### src/rtl/masked_xor_pipe.sv
// Share-wise XOR of two Boolean-masked operands with optional ring refresh,
// followed by a valid/ready register pipeline that isolates glitches between masked layers.
module masked_xor_pipe #(
    parameter int WIDTH   = 8,
    parameter int SHARES  = 3,
    parameter int STAGES  = 1,
    parameter int REFRESH = 1
) (
    input  logic                    clk,
    input  logic                    rst_n,
    input  logic                    in_valid,
    output logic                    in_ready,
    input  logic [SHARES*WIDTH-1:0] a,
    input  logic [SHARES*WIDTH-1:0] b,
    input  logic [SHARES*WIDTH-1:0] rnd,
    input  logic                    rnd_valid,
    output logic                    out_valid,
    input  logic                    out_ready,
    output logic [SHARES*WIDTH-1:0] z
);

    localparam int DW = SHARES * WIDTH;

    logic              advance;
    logic              transfer;
    logic [DW-1:0]     mask;
    logic [DW-1:0]     stage1_d;
    logic [STAGES-1:0] stage_vld;
    logic [DW-1:0]     stage_data [STAGES];

    assign advance  = !stage_vld[STAGES-1] || out_ready;
    assign transfer = in_valid && in_ready;

    // Without refresh the randomness port is irrelevant, so acceptance only waits on the pipe.
    if (REFRESH != 0) begin : g_ready_rnd
        assign in_ready = advance && rnd_valid;
    end else begin : g_ready_plain
        assign in_ready = advance;
    end

    // Each r_j enters exactly two shares, so every mask word cancels in the unshared value.
    if (REFRESH == 0) begin : g_mask_none
        logic unused_rnd;
        assign mask       = '0;
        assign unused_rnd = ^{rnd, rnd_valid};
    end else if (SHARES == 2) begin : g_mask_pair
        logic unused_rnd;
        assign mask       = {2{rnd[WIDTH-1:0]}};
        assign unused_rnd = ^rnd[2*WIDTH-1:WIDTH];
    end else begin : g_mask_ring
        for (genvar i = 0; i < SHARES; i++) begin : g_share
            assign mask[i*WIDTH +: WIDTH] = rnd[i*WIDTH +: WIDTH]
                                          ^ rnd[((i + SHARES - 1) % SHARES)*WIDTH +: WIDTH];
        end
    end

    assign stage1_d = a ^ b ^ mask;

    // All stages move in lockstep; a bubble still loads stage-1 data, which is simply ignored downstream.
    always_ff @(posedge clk or negedge rst_n) begin
        if (!rst_n) begin
            stage_vld <= '0;
            for (int s = 0; s < STAGES; s++) begin
                stage_data[s] <= '0;
            end
        end else if (advance) begin
            stage_vld[0]  <= transfer;
            stage_data[0] <= stage1_d;
            for (int s = 1; s < STAGES; s++) begin
                stage_vld[s]  <= stage_vld[s-1];
                stage_data[s] <= stage_data[s-1];
            end
        end
    end

    assign out_valid = stage_vld[STAGES-1];
    assign z         = stage_data[STAGES-1];

endmodule

### config.mk
export PLATFORM = ihp-sg13g2
export DESIGN_NAME = masked_xor_pipe
export DESIGN_NICKNAME = d
export VERILOG_FILES = /design/src/rtl/masked_xor_pipe.sv
export SDC_FILE = /design/constraint.sdc
export NUM_CORES = 1
export LEC_CHECK = 0
export BUFFER_PORTS_ARGS = -buffer_cell sg13g2_buf_2
export CORE_ASPECT_RATIO = 1.75
export CORE_MARGIN = 30
export CORE_UTILIZATION = 25
export DETAILED_ROUTE_END_ITERATION = 6
export MAX_ROUTING_LAYER = Metal4
export PLACE_DENSITY = 0.58
export SLEW_MARGIN = 20
export SYNTH_ARGS = -nofsm -noshare
export SYNTH_HDL_FRONTEND = slang
export SYNTH_SLANG_ARGS = --single-unit
### constraint.sdc
create_clock -name clk -period 0.8 [get_ports clk]
set_input_delay 0.08 -clock clk [delete_from_list [all_inputs] [get_ports clk]]
set_output_delay 0.08 -clock clk [all_outputs]
set_load 0.01 [all_outputs]
==> impl_summary.log, run 1 <==
INFO  metric antenna_violating_nets_post_route = 0
INFO  metric layout.cells.most_common = sg13g2_buf_2
INFO  metric port_buffers = 102
INFO  metric well_tap_count = 0
INFO  metric holdCritPathClass = input port to flop
INFO  metric synth_area_per_cell = 19.2 µm²
INFO  metric p_leak = 0.511 µW
INFO  metric final_design_area_no_fill = 3960 µm²
INFO  metric core_area = 11800 µm²
INFO  metric ys_seq_area_frac = 0.412
INFO  metric final_core_utilization = 0.336
INFO  metric critical_path_sink_type = primary output
INFO  metric nFillCells = 800
INFO  metric synth.lib_cells_used.distinct = 9
INFO  metric first_pass_grt_wire_length = 11300 µm
INFO  metric via_count_of_the_first_global_routing_pass = 1405
INFO  metric metal4RoutedLength = 7 µm
INFO  metric track_usage = 0.0532
INFO  metric ctsHtreeMaxLevel = 2
INFO  metric top_layer_used = Metal4
INFO  metric globalplace.congestion = 0.693
INFO  metric max_slew_margin = 0.914
INFO  metric synth.cell_area = 2970 µm²
INFO  metric most-common-layout-cells = 107 x sg13g2_buf_2, 72 x sg13g2_xnor2_1, 25 x sg13g2_dfrbpq_1
INFO  metric hold_slack = 0.109 ns
INFO  metric cts-buffers-inserted = 5
INFO  metric layout.nets = 348
INFO  metric detail_route.wirelength.metal2 = 5180 µm
INFO  metric floorplan.die.height = 204 µm
INFO  metric synth-seq-cells = 25
INFO  metric slew_viol_final = 0
INFO  metric antenna-diode-count = 0
INFO  metric run_status = finished, final reports clean
INFO  metric initial_antenna_violation_count = 0
INFO  metric via_cell_ratio = 4.69
INFO  metric layout-area-overhead-vs-synth = 33.4%
INFO  metric crit_path_cell_trace = nand2b_2 -> buf_4 -> and2_1 -> buf_2
INFO  metric fin_crit = 0.734 ns
INFO  metric cap_violations = 0
INFO  metric post_dp_cell_area = 3820 µm²
INFO  metric finalSetupViolCount = 0
INFO  metric cts_tree = built
INFO  metric dr.first_iter.drc_count = 43
INFO  metric drc = 0
INFO  metric holdPathEnd = out_valid$_DFFE_PN0P_
INFO  metric clock_path_buffers = 2
INFO  metric cp_max_fo = 5
INFO  metric drt-pass1-iter-count = 3
INFO  metric synthesis.instances = 155
INFO  metric fp-row-count = 38
INFO  metric regToRegStartpoint = out_valid$_DFFE_PN0P_
INFO  metric worstReg2RegEnd = z[2]$_DFFE_PN0P_
INFO  metric clock-sinks = 25
INFO  metric final_wirelength = 8160 µm
INFO  metric tightestPinTransition = 0.215 ns
INFO  metric place.detailed.hpwl = 7360 µm
INFO  metric grt_start_max_net_pins = 9
INFO  metric post_route_cells_drive_above_1_share = 0.511
INFO  metric num_vias = 1277
INFO  metric critPathMaxStageDelay = 0.19 ns
INFO  metric min-delay-start = in_valid
INFO  metric number_of_max_fanout_violations_in_the_final_report = 0
INFO  metric worstSkewPairLatency = 0.14 ns
INFO  metric mappedNetlistNets = 232
INFO  metric startpoint_type = flop
INFO  metric hold_path_depth = 3
INFO  metric gr-total-overflow = 0
INFO  metric num_io_pins = 103
INFO  metric number_of_failing_hold_endpoints_at_the_final_stage = 0
INFO  metric finalClockSkew = 0.00167 ns
INFO  metric required = 0.72 ns
INFO  metric path_class = flop to primary output
INFO  metric start_util = 0.252
INFO  metric die-area = 29100 µm²
INFO  metric dr_wl_metal3 = 2970 µm
INFO  metric worst_r2r_path_depth = 5
INFO  metric r2r_slack = 0.09 ns
INFO  metric final.period_utilization = 0.918
INFO  metric per_cell_routed_wire_length = 30.0 µm
INFO  metric critical-path-slowest-cell = sg13g2_dfrbpq_1
INFO  metric power_per_cell_area = 953 nW/µm²
INFO  metric yosys_warnings = 1
INFO  metric clk_pin_slew_worst_paths = 0.03 ns
INFO  metric maxClockFrequency = 1360 MHz
INFO  metric vdd_drop_max = 5.84 mV
INFO  metric clk_root_buffer_cell = sg13g2_buf_8
INFO  metric die_width = 142 µm
INFO  metric crit_arrival = 0.65 ns
[synthesized netlist by cell type]
cell type	instances	share of area
sg13g2_xnor2_1	72	0.35
sg13g2_dfrbpq_1	25	0.41
sg13g2_a21oi_1	24	0.073
sg13g2_nor2_2	24	0.088
sg13g2_buf_8	4	0.032
sg13g2_buf_16	2	0.031
sg13g2_nand2_1	2	0.0049
sg13g2_and2_1	1	0.0031
sg13g2_nand2b_2	1	0.0049
[where the power goes]
part           switching (µW)  total, µW  internal [µW]
sequential                108       2100           2000
combinational             413        878            465
clock                     323        796            473
[logic make-up (layout without fill, tap and decap cells)]
group                     after synthesis  after routing  share of synthesized area
and+or+nand+nor                        28             28                      0.101
DFF                                    25             25                      0.412
AOI/OAI and AO/OA                      24             24                     0.0733
buffers and inverters                   6            123                     0.0623
xor gates and xnor gates               72             72                      0.352
[sequential cells by signal, summed over array words and instances (netlist names)]
signal,cells
out_valid,1
z,24
[repair_timing]
item,4_1_cts,5_1_grt
setup buffers,0,1
hold buffers,0,0
gates resized for setup,0,0
endpoints found under the setup margin,0,1
[final cells by class]
type,count,area [µm²],area share
Sequential cell,25,1220,0.309
Timing Repair Buffer,115,1040,0.263
Multi-Input combinational cell,124,1560,0.394
Clock buffer,5,118,0.0297
Clock inverter,3,16.3,0.00412
[through the flow]
step | setup WS (ns) | TNS (ns) | std cells | power [µW]
6_report | 0.0656 | 0 | 272 | 3780
5_1_grt | -0.000288 | -0.000288 | 272 | 3980
4_1_cts | 0.0340 | 0 | 271 | 3850
3_5_place_dp | 0.0860 | 0 | 263 | 3030
3_3_place_gp | 0.110 | 0 | 263 | 3020
2_1_floorplan | 0.174 | 0 | 155 | 2560
[critical path: cells and delay by family (launching register included)]
family / cells / cell delay (ns)
flops: 1 / 0.19
buf+inv: 2 / 0.17
simple gates: 2 / 0.14
[metal layers]
layer   up-vias  global-route usage
Metal1      748                   -
Metal2      525               0.110
Metal3        4              0.0506
Metal4        0                   0
Metal5        -                   -
[how the worst max path moves through the flow]
stage	from	endpoint	slack, ns	cells after the start
after global routing	out_valid$_DFFE_PN0P_	in_ready	-0.0003	4
final	out_valid$_DFFE_PN0P_	in_ready	0.07	4
after floorplan	out_valid$_DFFE_PN0P_	z[10]$_DFFE_PN0P_	0.17	5
after CTS	out_valid$_DFFE_PN0P_	in_ready	0.03	4
after detailed placement	out_ready	z[2]$_DFFE_PN0P_	0.09	6
after global placement	out_ready	z[12]$_DFFE_PN0P_	0.11	6
(Power assumes the default switching activity.)
==> inputs of run 2 (changes only) <==
CTS_BUF_LIST = sg13g2_buf_8   (was default)
SLEW_MARGIN = default   (was 20)
clock period = 0.9 ns   (was 0.8 ns; I/O delays follow)
==> run 2 against run 1 <==
Against the previous run: sequential share of layout area increased by 0.17 points; via count decreased by 2.7%; non-clock buffer count decreased by 2; combinational power decreased by 12%; clock skew is 0.00053 ns lower; clock power down 13%; utilization shrank 0.18 points; global-route usage decreased by 0.081 points; wire length is 1.7% lower; critical path depth rose by 1; die area is the same; register-to-register slack improved by 0.04 ns; critical path type is now flop to flop; critical endpoint is now z[17]$_DFFE_PN0P_.
==> impl_summary.log, run 2 (synthesis results as in run 1) <==
INFO  metric most-common-layout-cells = 107 x sg13g2_buf_2, 72 x sg13g2_xnor2_1, 25 x sg13g2_dfrbpq_1
INFO  metric die-area = 29100 µm² (unchanged)
INFO  metric hold_slack = 0.114 ns (+0.00565 ns)
INFO  metric gr-total-overflow = 0 (unchanged)
INFO  metric initial_antenna_violation_count = 0 (unchanged)
INFO  metric port_buffers = 102 (unchanged)
INFO  metric finalSetupViolCount = 0 (unchanged)
INFO  metric via_count_of_the_first_global_routing_pass = 1435 (+2.1%)
INFO  metric slew_viol_final = 0 (unchanged)
INFO  metric grt_start_max_net_pins = 9 (unchanged)
INFO  metric number_of_failing_hold_endpoints_at_the_final_stage = 0 (unchanged)
INFO  metric finish.cell_count_without_fillers = 270 (-0.74%)
INFO  metric floorplan.die.height = 204 µm (unchanged)
INFO  metric layout.cells.most_common = sg13g2_buf_2
INFO  metric clk_root_buffer_cell = sg13g2_buf_8
INFO  metric tightestPinTransition = 0.238 ns (+0.0227 ns)
INFO  metric die_width = 142 µm (unchanged)
INFO  metric cts-buffers-inserted = 5 (unchanged)
INFO  metric per_cell_routed_wire_length = 29.7 µm (-0.96%)
INFO  metric cts_resized = 0 (unchanged)
INFO  metric cap_violations = 0 (unchanged)
INFO  metric fp-row-count = 38 (unchanged)
INFO  metric via_cell_ratio = 4.60 (-2.0%)
INFO  metric ctsHtreeMaxLevel = 2 (unchanged)
INFO  metric final_wirelength = 8020 µm (-1.7%)
INFO  metric clock_path_buffers = 2 (unchanged)
INFO  metric min-delay-start = in_valid
INFO  metric num_io_pins = 103 (unchanged)
INFO  metric vdd_drop_max = 4.79 mV (-18%)
INFO  metric dr.first_iter.drc_count = 32 (-26%)
INFO  metric worstSkewPairLatency = 0.14 ns (about the same)
INFO  metric drt-pass1-iter-count = 4 (+1)
INFO  metric maxClockFrequency = 1310 MHz
INFO  metric core_area = 11800 µm² (unchanged)
INFO  metric cp_max_fo = 8 (+3)
INFO  metric final_design_area_no_fill = 3940 µm² (-0.55%)
INFO  metric placed_cells = 262 (-0.38%)
INFO  metric startpoint_type = flop
INFO  metric run_status = finished, final reports clean
INFO  metric finalClockSkew = 0.00115 ns (-0.000526 ns)
INFO  metric seq_area = 1220 µm² (unchanged)
INFO  metric clock-sinks = 25 (unchanged)
INFO  metric setup-tns-final = 0 ns (unchanged)
INFO  metric drc = 0 (unchanged)
INFO  metric post_route_cells_drive_above_1_share = 0.511 (about the same)
INFO  metric nFillCells = 811 (+1.4%)
INFO  metric multiInputGateArea = 1560 µm² (unchanged)
INFO  metric clk_pin_slew_worst_paths = 0.03 ns (about the same)
INFO  metric unrepaired_setup_endpoints_after_global_routing = false
INFO  metric cts_tree = built
INFO  metric path_class = flop to flop
INFO  metric antenna_violating_nets_post_route = 0 (unchanged)
INFO  metric holdCritPathClass = input port to flop
INFO  metric antenna-diode-count = 0 (unchanged)
INFO  metric first_pass_grt_wire_length = 11200 µm (-0.96%)
INFO  metric setup_bufs_post_cts = 0 (unchanged)
INFO  metric fin_crit = 0.766 ns
INFO  metric well_tap_count = 0 (unchanged)
INFO  metric post_dp_cell_area = 3810 µm² (-0.38%)
INFO  metric final.period_utilization = 0.851
INFO  metric regToRegStartpoint = out_valid$_DFFE_PN0P_
INFO  metric globalplace.congestion = 0.689 (-0.46%)
INFO  metric critical_path_sink_type = flop
INFO  metric required = 0.92 ns (+0.20 ns)
INFO  metric cts-hold-fix-buffers = 0 (unchanged)
INFO  metric place.detailed.hpwl = 7280 µm (-1.1%)
INFO  metric crit_arrival = 0.78 ns (+0.13 ns)
INFO  metric crit_start = out_valid$_DFFE_PN0P_
INFO  metric layout-area-overhead-vs-synth = 32.7%
INFO  metric p_leak = 0.510 µW (about the same)
INFO  metric power_per_cell_area = 847 nW/µm² (-11%)
INFO  metric largest_reg_flops = 24 (unchanged)
INFO  metric start_util = 0.252 (unchanged)
INFO  metric layout.nets = 346 (-0.57%)
INFO  metric max_slew_margin = 0.905 (-0.00904)
INFO  metric num_vias = 1242 (-2.7%)
INFO  metric track_usage = 0.0524 (-0.000809)
INFO  metric number_of_max_fanout_violations_in_the_final_report = 0 (unchanged)
## run 2: metrics by stage
step	power (µW)	util	setup WS (ns)
5_1_grt	3510	0.334	0.0737
6_report	3340	0.334	0.134
3_5_place_dp	2690	0.323	0.126
3_3_place_gp	2680	0.323	0.146
2_1_floorplan	2280	-	0.274
4_1_cts	3410	0.334	0.127
## run 2: final timing paths
path	endpoint	slack [ns]	depth (start not counted)
max in group asynchronous	z[12]$_DFFE_PN0P_	0.41	2
min reg2reg	z[1]$_DFFE_PN0P_	0.30	2
min	out_valid$_DFFE_PN0P_	0.11	3
max reg2reg	z[17]$_DFFE_PN0P_	0.13	5
min in group asynchronous	z[2]$_DFFE_PN0P_	0.19	1
max	z[17]$_DFFE_PN0P_	0.13	5
## run 2: critical path, cell delays in order (launching register included)
cell             delay [ns]
sg13g2_dfrbpq_1        0.18
sg13g2_nand2b_2        0.04
sg13g2_buf_4           0.11
sg13g2_buf_1           0.19
sg13g2_nor2_2          0.06
sg13g2_a21oi_1         0.06
## run 2: layout make-up
cell class	instances	area share
clock buffers	5	0.0299
clock inverters	3	0.00414
multi-input cells	124	0.396
flip-flops and latches	25	0.311
repair buffers	113	0.259
## run 2: report_power, final
part           total, µW  internal, µW  switching (µW)
Combinational        775           410             365
Sequential          1870          1770            95.6
Clock                695           420             274
Total               3340          2600             735
## run 2: layer usage
layer | vias up | track usage | wire length (µm)
Metal5 | - | - | 0
Metal4 | 0 | 0 | 9
Metal3 | 4 | 0.0495 | 2860
Metal2 | 496 | 0.109 | 5150
Metal1 | 742 | - | -
==> inputs of run 3 (changes only) <==
CORE_ASPECT_RATIO = default   (was 1.75)
CTS_BUF_LIST = default   (was sg13g2_buf_8)
==> run 3 against run 2 <==
Against the previous run: first-iteration DRC count decreased by 13%; clock skew barely moved; non-clock buffer count increased by 3; flip-flop and latch count stayed put; register-to-register slack better by 0.06 ns; maximum frequency is 5.3% lower; global-route usage decreased by 0.29 points; die area down 1.8%; sequential power about the same; utilization increased by 0.88 points; critical endpoint is now in_ready; largest cell class unchanged.
==> impl_summary.log, run 3 (synthesis results as in run 1) <==
INFO  metric layout.cells.most_common = sg13g2_buf_2
INFO  metric globalplace.congestion = 0.709 (+2.8%)
INFO  metric hold_slack = 0.0844 ns (-0.0300 ns)
INFO  metric post_route_cells_drive_above_1_share = 0.509 (-0.00195)
INFO  metric startpoint_type = flop
INFO  metric clock-sinks = 25 (unchanged)
INFO  metric well_tap_count = 0 (unchanged)
INFO  metric num_vias = 1309 (+5.4%)
INFO  metric crit_arrival = 0.72 ns (-0.06 ns)
INFO  metric number_of_failing_hold_endpoints_at_the_final_stage = 0 (unchanged)
INFO  metric postLayoutSetupSlackWorst = 0.0910 ns (-0.0432 ns)
INFO  metric dr.first_iter.drc_count = 28 (-13%)
INFO  metric fin_crit = 0.809 ns (+0.0432 ns)
INFO  metric crit_path_cell_trace = nand2b_2 -> buf_8 -> and2_1 -> buf_2
INFO  metric p_leak = 0.492 µW (-3.6%)
INFO  metric slew_viol_final = 0 (unchanged)
INFO  metric setup-tns-final = 0 ns (unchanged)
INFO  metric nFillCells = 771 (-4.9%)
INFO  metric drc = 0 (unchanged)
INFO  metric num_io_pins = 103 (unchanged)
INFO  metric track_usage = 0.0496 (-0.00287)
INFO  metric required = 0.81 ns (-0.11 ns)
INFO  metric via_cell_ratio = 4.79 (+4.2%)
INFO  metric critical_path_sink_type = primary output
INFO  metric cap_violations = 0 (unchanged)
INFO  metric layout.nets = 349 (+0.87%)
INFO  metric clk_pin_slew_worst_paths = 0.05 ns (+0.02 ns)
INFO  metric die-area = 28600 µm² (-1.8%)
INFO  metric path_class = flop to primary output
INFO  metric max_slew_margin = 0.950 (+0.0445)
INFO  metric antenna_violating_nets_post_route = 0 (unchanged)
INFO  metric power_per_cell_area = 785 nW/µm² (-7.4%)
INFO  metric fp-row-count = 28 (-26%)
INFO  metric first_pass_grt_wire_length = 10700 µm (-4.4%)
INFO  metric die_width = 169 µm (+19%)
INFO  metric place.detailed.hpwl = 6870 µm (-5.7%)
INFO  metric grt_start_max_net_pins = 9 (unchanged)
INFO  metric core_area = 11500 µm² (-2.6%)
INFO  metric final_wirelength = 7690 µm (-4.2%)
INFO  metric ctsHtreeMaxLevel = 2 (unchanged)
INFO  metric per_cell_routed_wire_length = 28.2 µm (-5.2%)
INFO  metric worstSkewPairLatency = 0.19 ns (+0.05 ns)
INFO  metric final.period_utilization = 0.899 (+0.0480)
INFO  metric critical-path-slowest-cell = sg13g2_dfrbpq_1
INFO  metric vdd_drop_max = 5.88 mV (+23%)
INFO  metric critPathBufInv = 2 (unchanged)
INFO  metric dp_worst_setup_slack = 0.158 ns (+0.0317 ns)
INFO  metric cts_tree = built
INFO  metric clock_path_buffers = 2 (unchanged)
INFO  metric clk_root_buffer_cell = sg13g2_buf_4
INFO  metric gr-total-overflow = 0 (unchanged)
INFO  metric port_buffers = 102 (unchanged)
INFO  metric finalSetupViolCount = 0 (unchanged)
INFO  metric via_count_of_the_first_global_routing_pass = 1557 (+8.5%)
INFO  metric largest_reg_flops = 24 (unchanged)
INFO  metric cts-buffers-inserted = 5 (unchanged)
INFO  metric unrepaired_setup_endpoints_after_global_routing = false
INFO  metric maxClockFrequency = 1240 MHz (-5.3%)
INFO  metric initial_antenna_violation_count = 0 (unchanged)
INFO  metric layout-area-overhead-vs-synth = 32.6% (about the same)
INFO  metric most-common-layout-cells = 106 x sg13g2_buf_2, 72 x sg13g2_xnor2_1, 25 x sg13g2_dfrbpq_1
INFO  metric floorplan.die.height = 169 µm (-17%)
INFO  metric cp_max_fo = 8 (unchanged)
INFO  metric path_delay_family = flip-flops
INFO  metric tightestPinTransition = 0.126 ns (-0.112 ns)
INFO  metric critPathMaxStageDelay = 0.20 ns (about the same)
INFO  metric holdCritPathClass = input port to flop
INFO  metric antenna-diode-count = 0 (unchanged)
INFO  metric start_util = 0.259 (+0.00677)
INFO  metric finalClockSkew = 0.00158 ns (+0.000429 ns)
INFO  metric run_status = finished, final reports clean
INFO  metric drt-pass1-iter-count = 4 (unchanged)
INFO  metric number_of_max_fanout_violations_in_the_final_report = 0 (unchanged)
[run 3: changes by cell type in the layout (fill, tap and decap cells not counted)]
cell          previous run  this run
sg13g2_buf_4             1         7
sg13g2_buf_8             5         1
sg13g2_buf_1             5         7
sg13g2_buf_2           107       106
[run 3: worst min-delay path, cell delays in order]
cell	delay [ns]
sg13g2_buf_2	0.06
sg13g2_nand2_1	0.04
sg13g2_nand2_1	0.06
[run 3: final timing paths]
kind | startpoint | end | slack, ns | cells past startpoint
max | out_valid$_DFFE_PN0P_ | in_ready | 0.09 | 4
min | in_valid | out_valid$_DFFE_PN0P_ | 0.08 | 3
max reg2reg | out_valid$_DFFE_PN0P_ | z[0]$_DFFE_PN0P_ | 0.19 | 5
min reg2reg | z[14]$_DFFE_PN0P_ | z[14]$_DFFE_PN0P_ | 0.30 | 2
max in group asynchronous | rst_n | z[13]$_DFFE_PN0P_ | 0.54 | 2
min in group asynchronous | rst_n | z[9]$_DFFE_PN0P_ | 0.14 | 1
[run 3: cell type report]
class | instances | area [µm²] | area share
Clock buffer | 5 | 72.6 | 0.0184
Sequential cell | 25 | 1220 | 0.311
Clock inverter | 3 | 16.3 | 0.00414
Timing Repair Buffer | 116 | 1070 | 0.270
Multi-Input combinational cell | 124 | 1560 | 0.396
[run 3: what timing repair did]
action | in CTS | in global routing
endpoints found under the setup margin | 0 | 1
setup buffers | 0 | 1
resized for setup | 0 | 1
hold buffers | 0 | 0
[run 3: metrics by stage]
| stage | area (µm²) | total power, µW | cells | util |
|---|---|---|---|---|
| 6_report | 3940 | 3090 | 273 | 0.343 |
| 5_1_grt | 3940 | 3260 | 273 | 0.343 |
| 4_1_cts | 3930 | 3150 | 272 | 0.342 |
| 3_5_place_dp | 3840 | 2680 | 264 | 0.335 |
| 3_3_place_gp | 3840 | 2670 | 264 | 0.335 |
| 2_1_floorplan | 2970 | 2280 | 155 | - |
[run 3: power breakdown]
group          internal [µW]  switching (µW)  total (µW)
Sequential              1770            90.5        1860
Clock                    216             247         463
Combinational            418             353         770
Total                   2400             690        3090
[run 3: per-layer routing]
layer,track usage,routed length [µm]
Metal2,0.0776,3700
Metal3,0.0662,3940
Metal4,0,45
Metal5,-,0
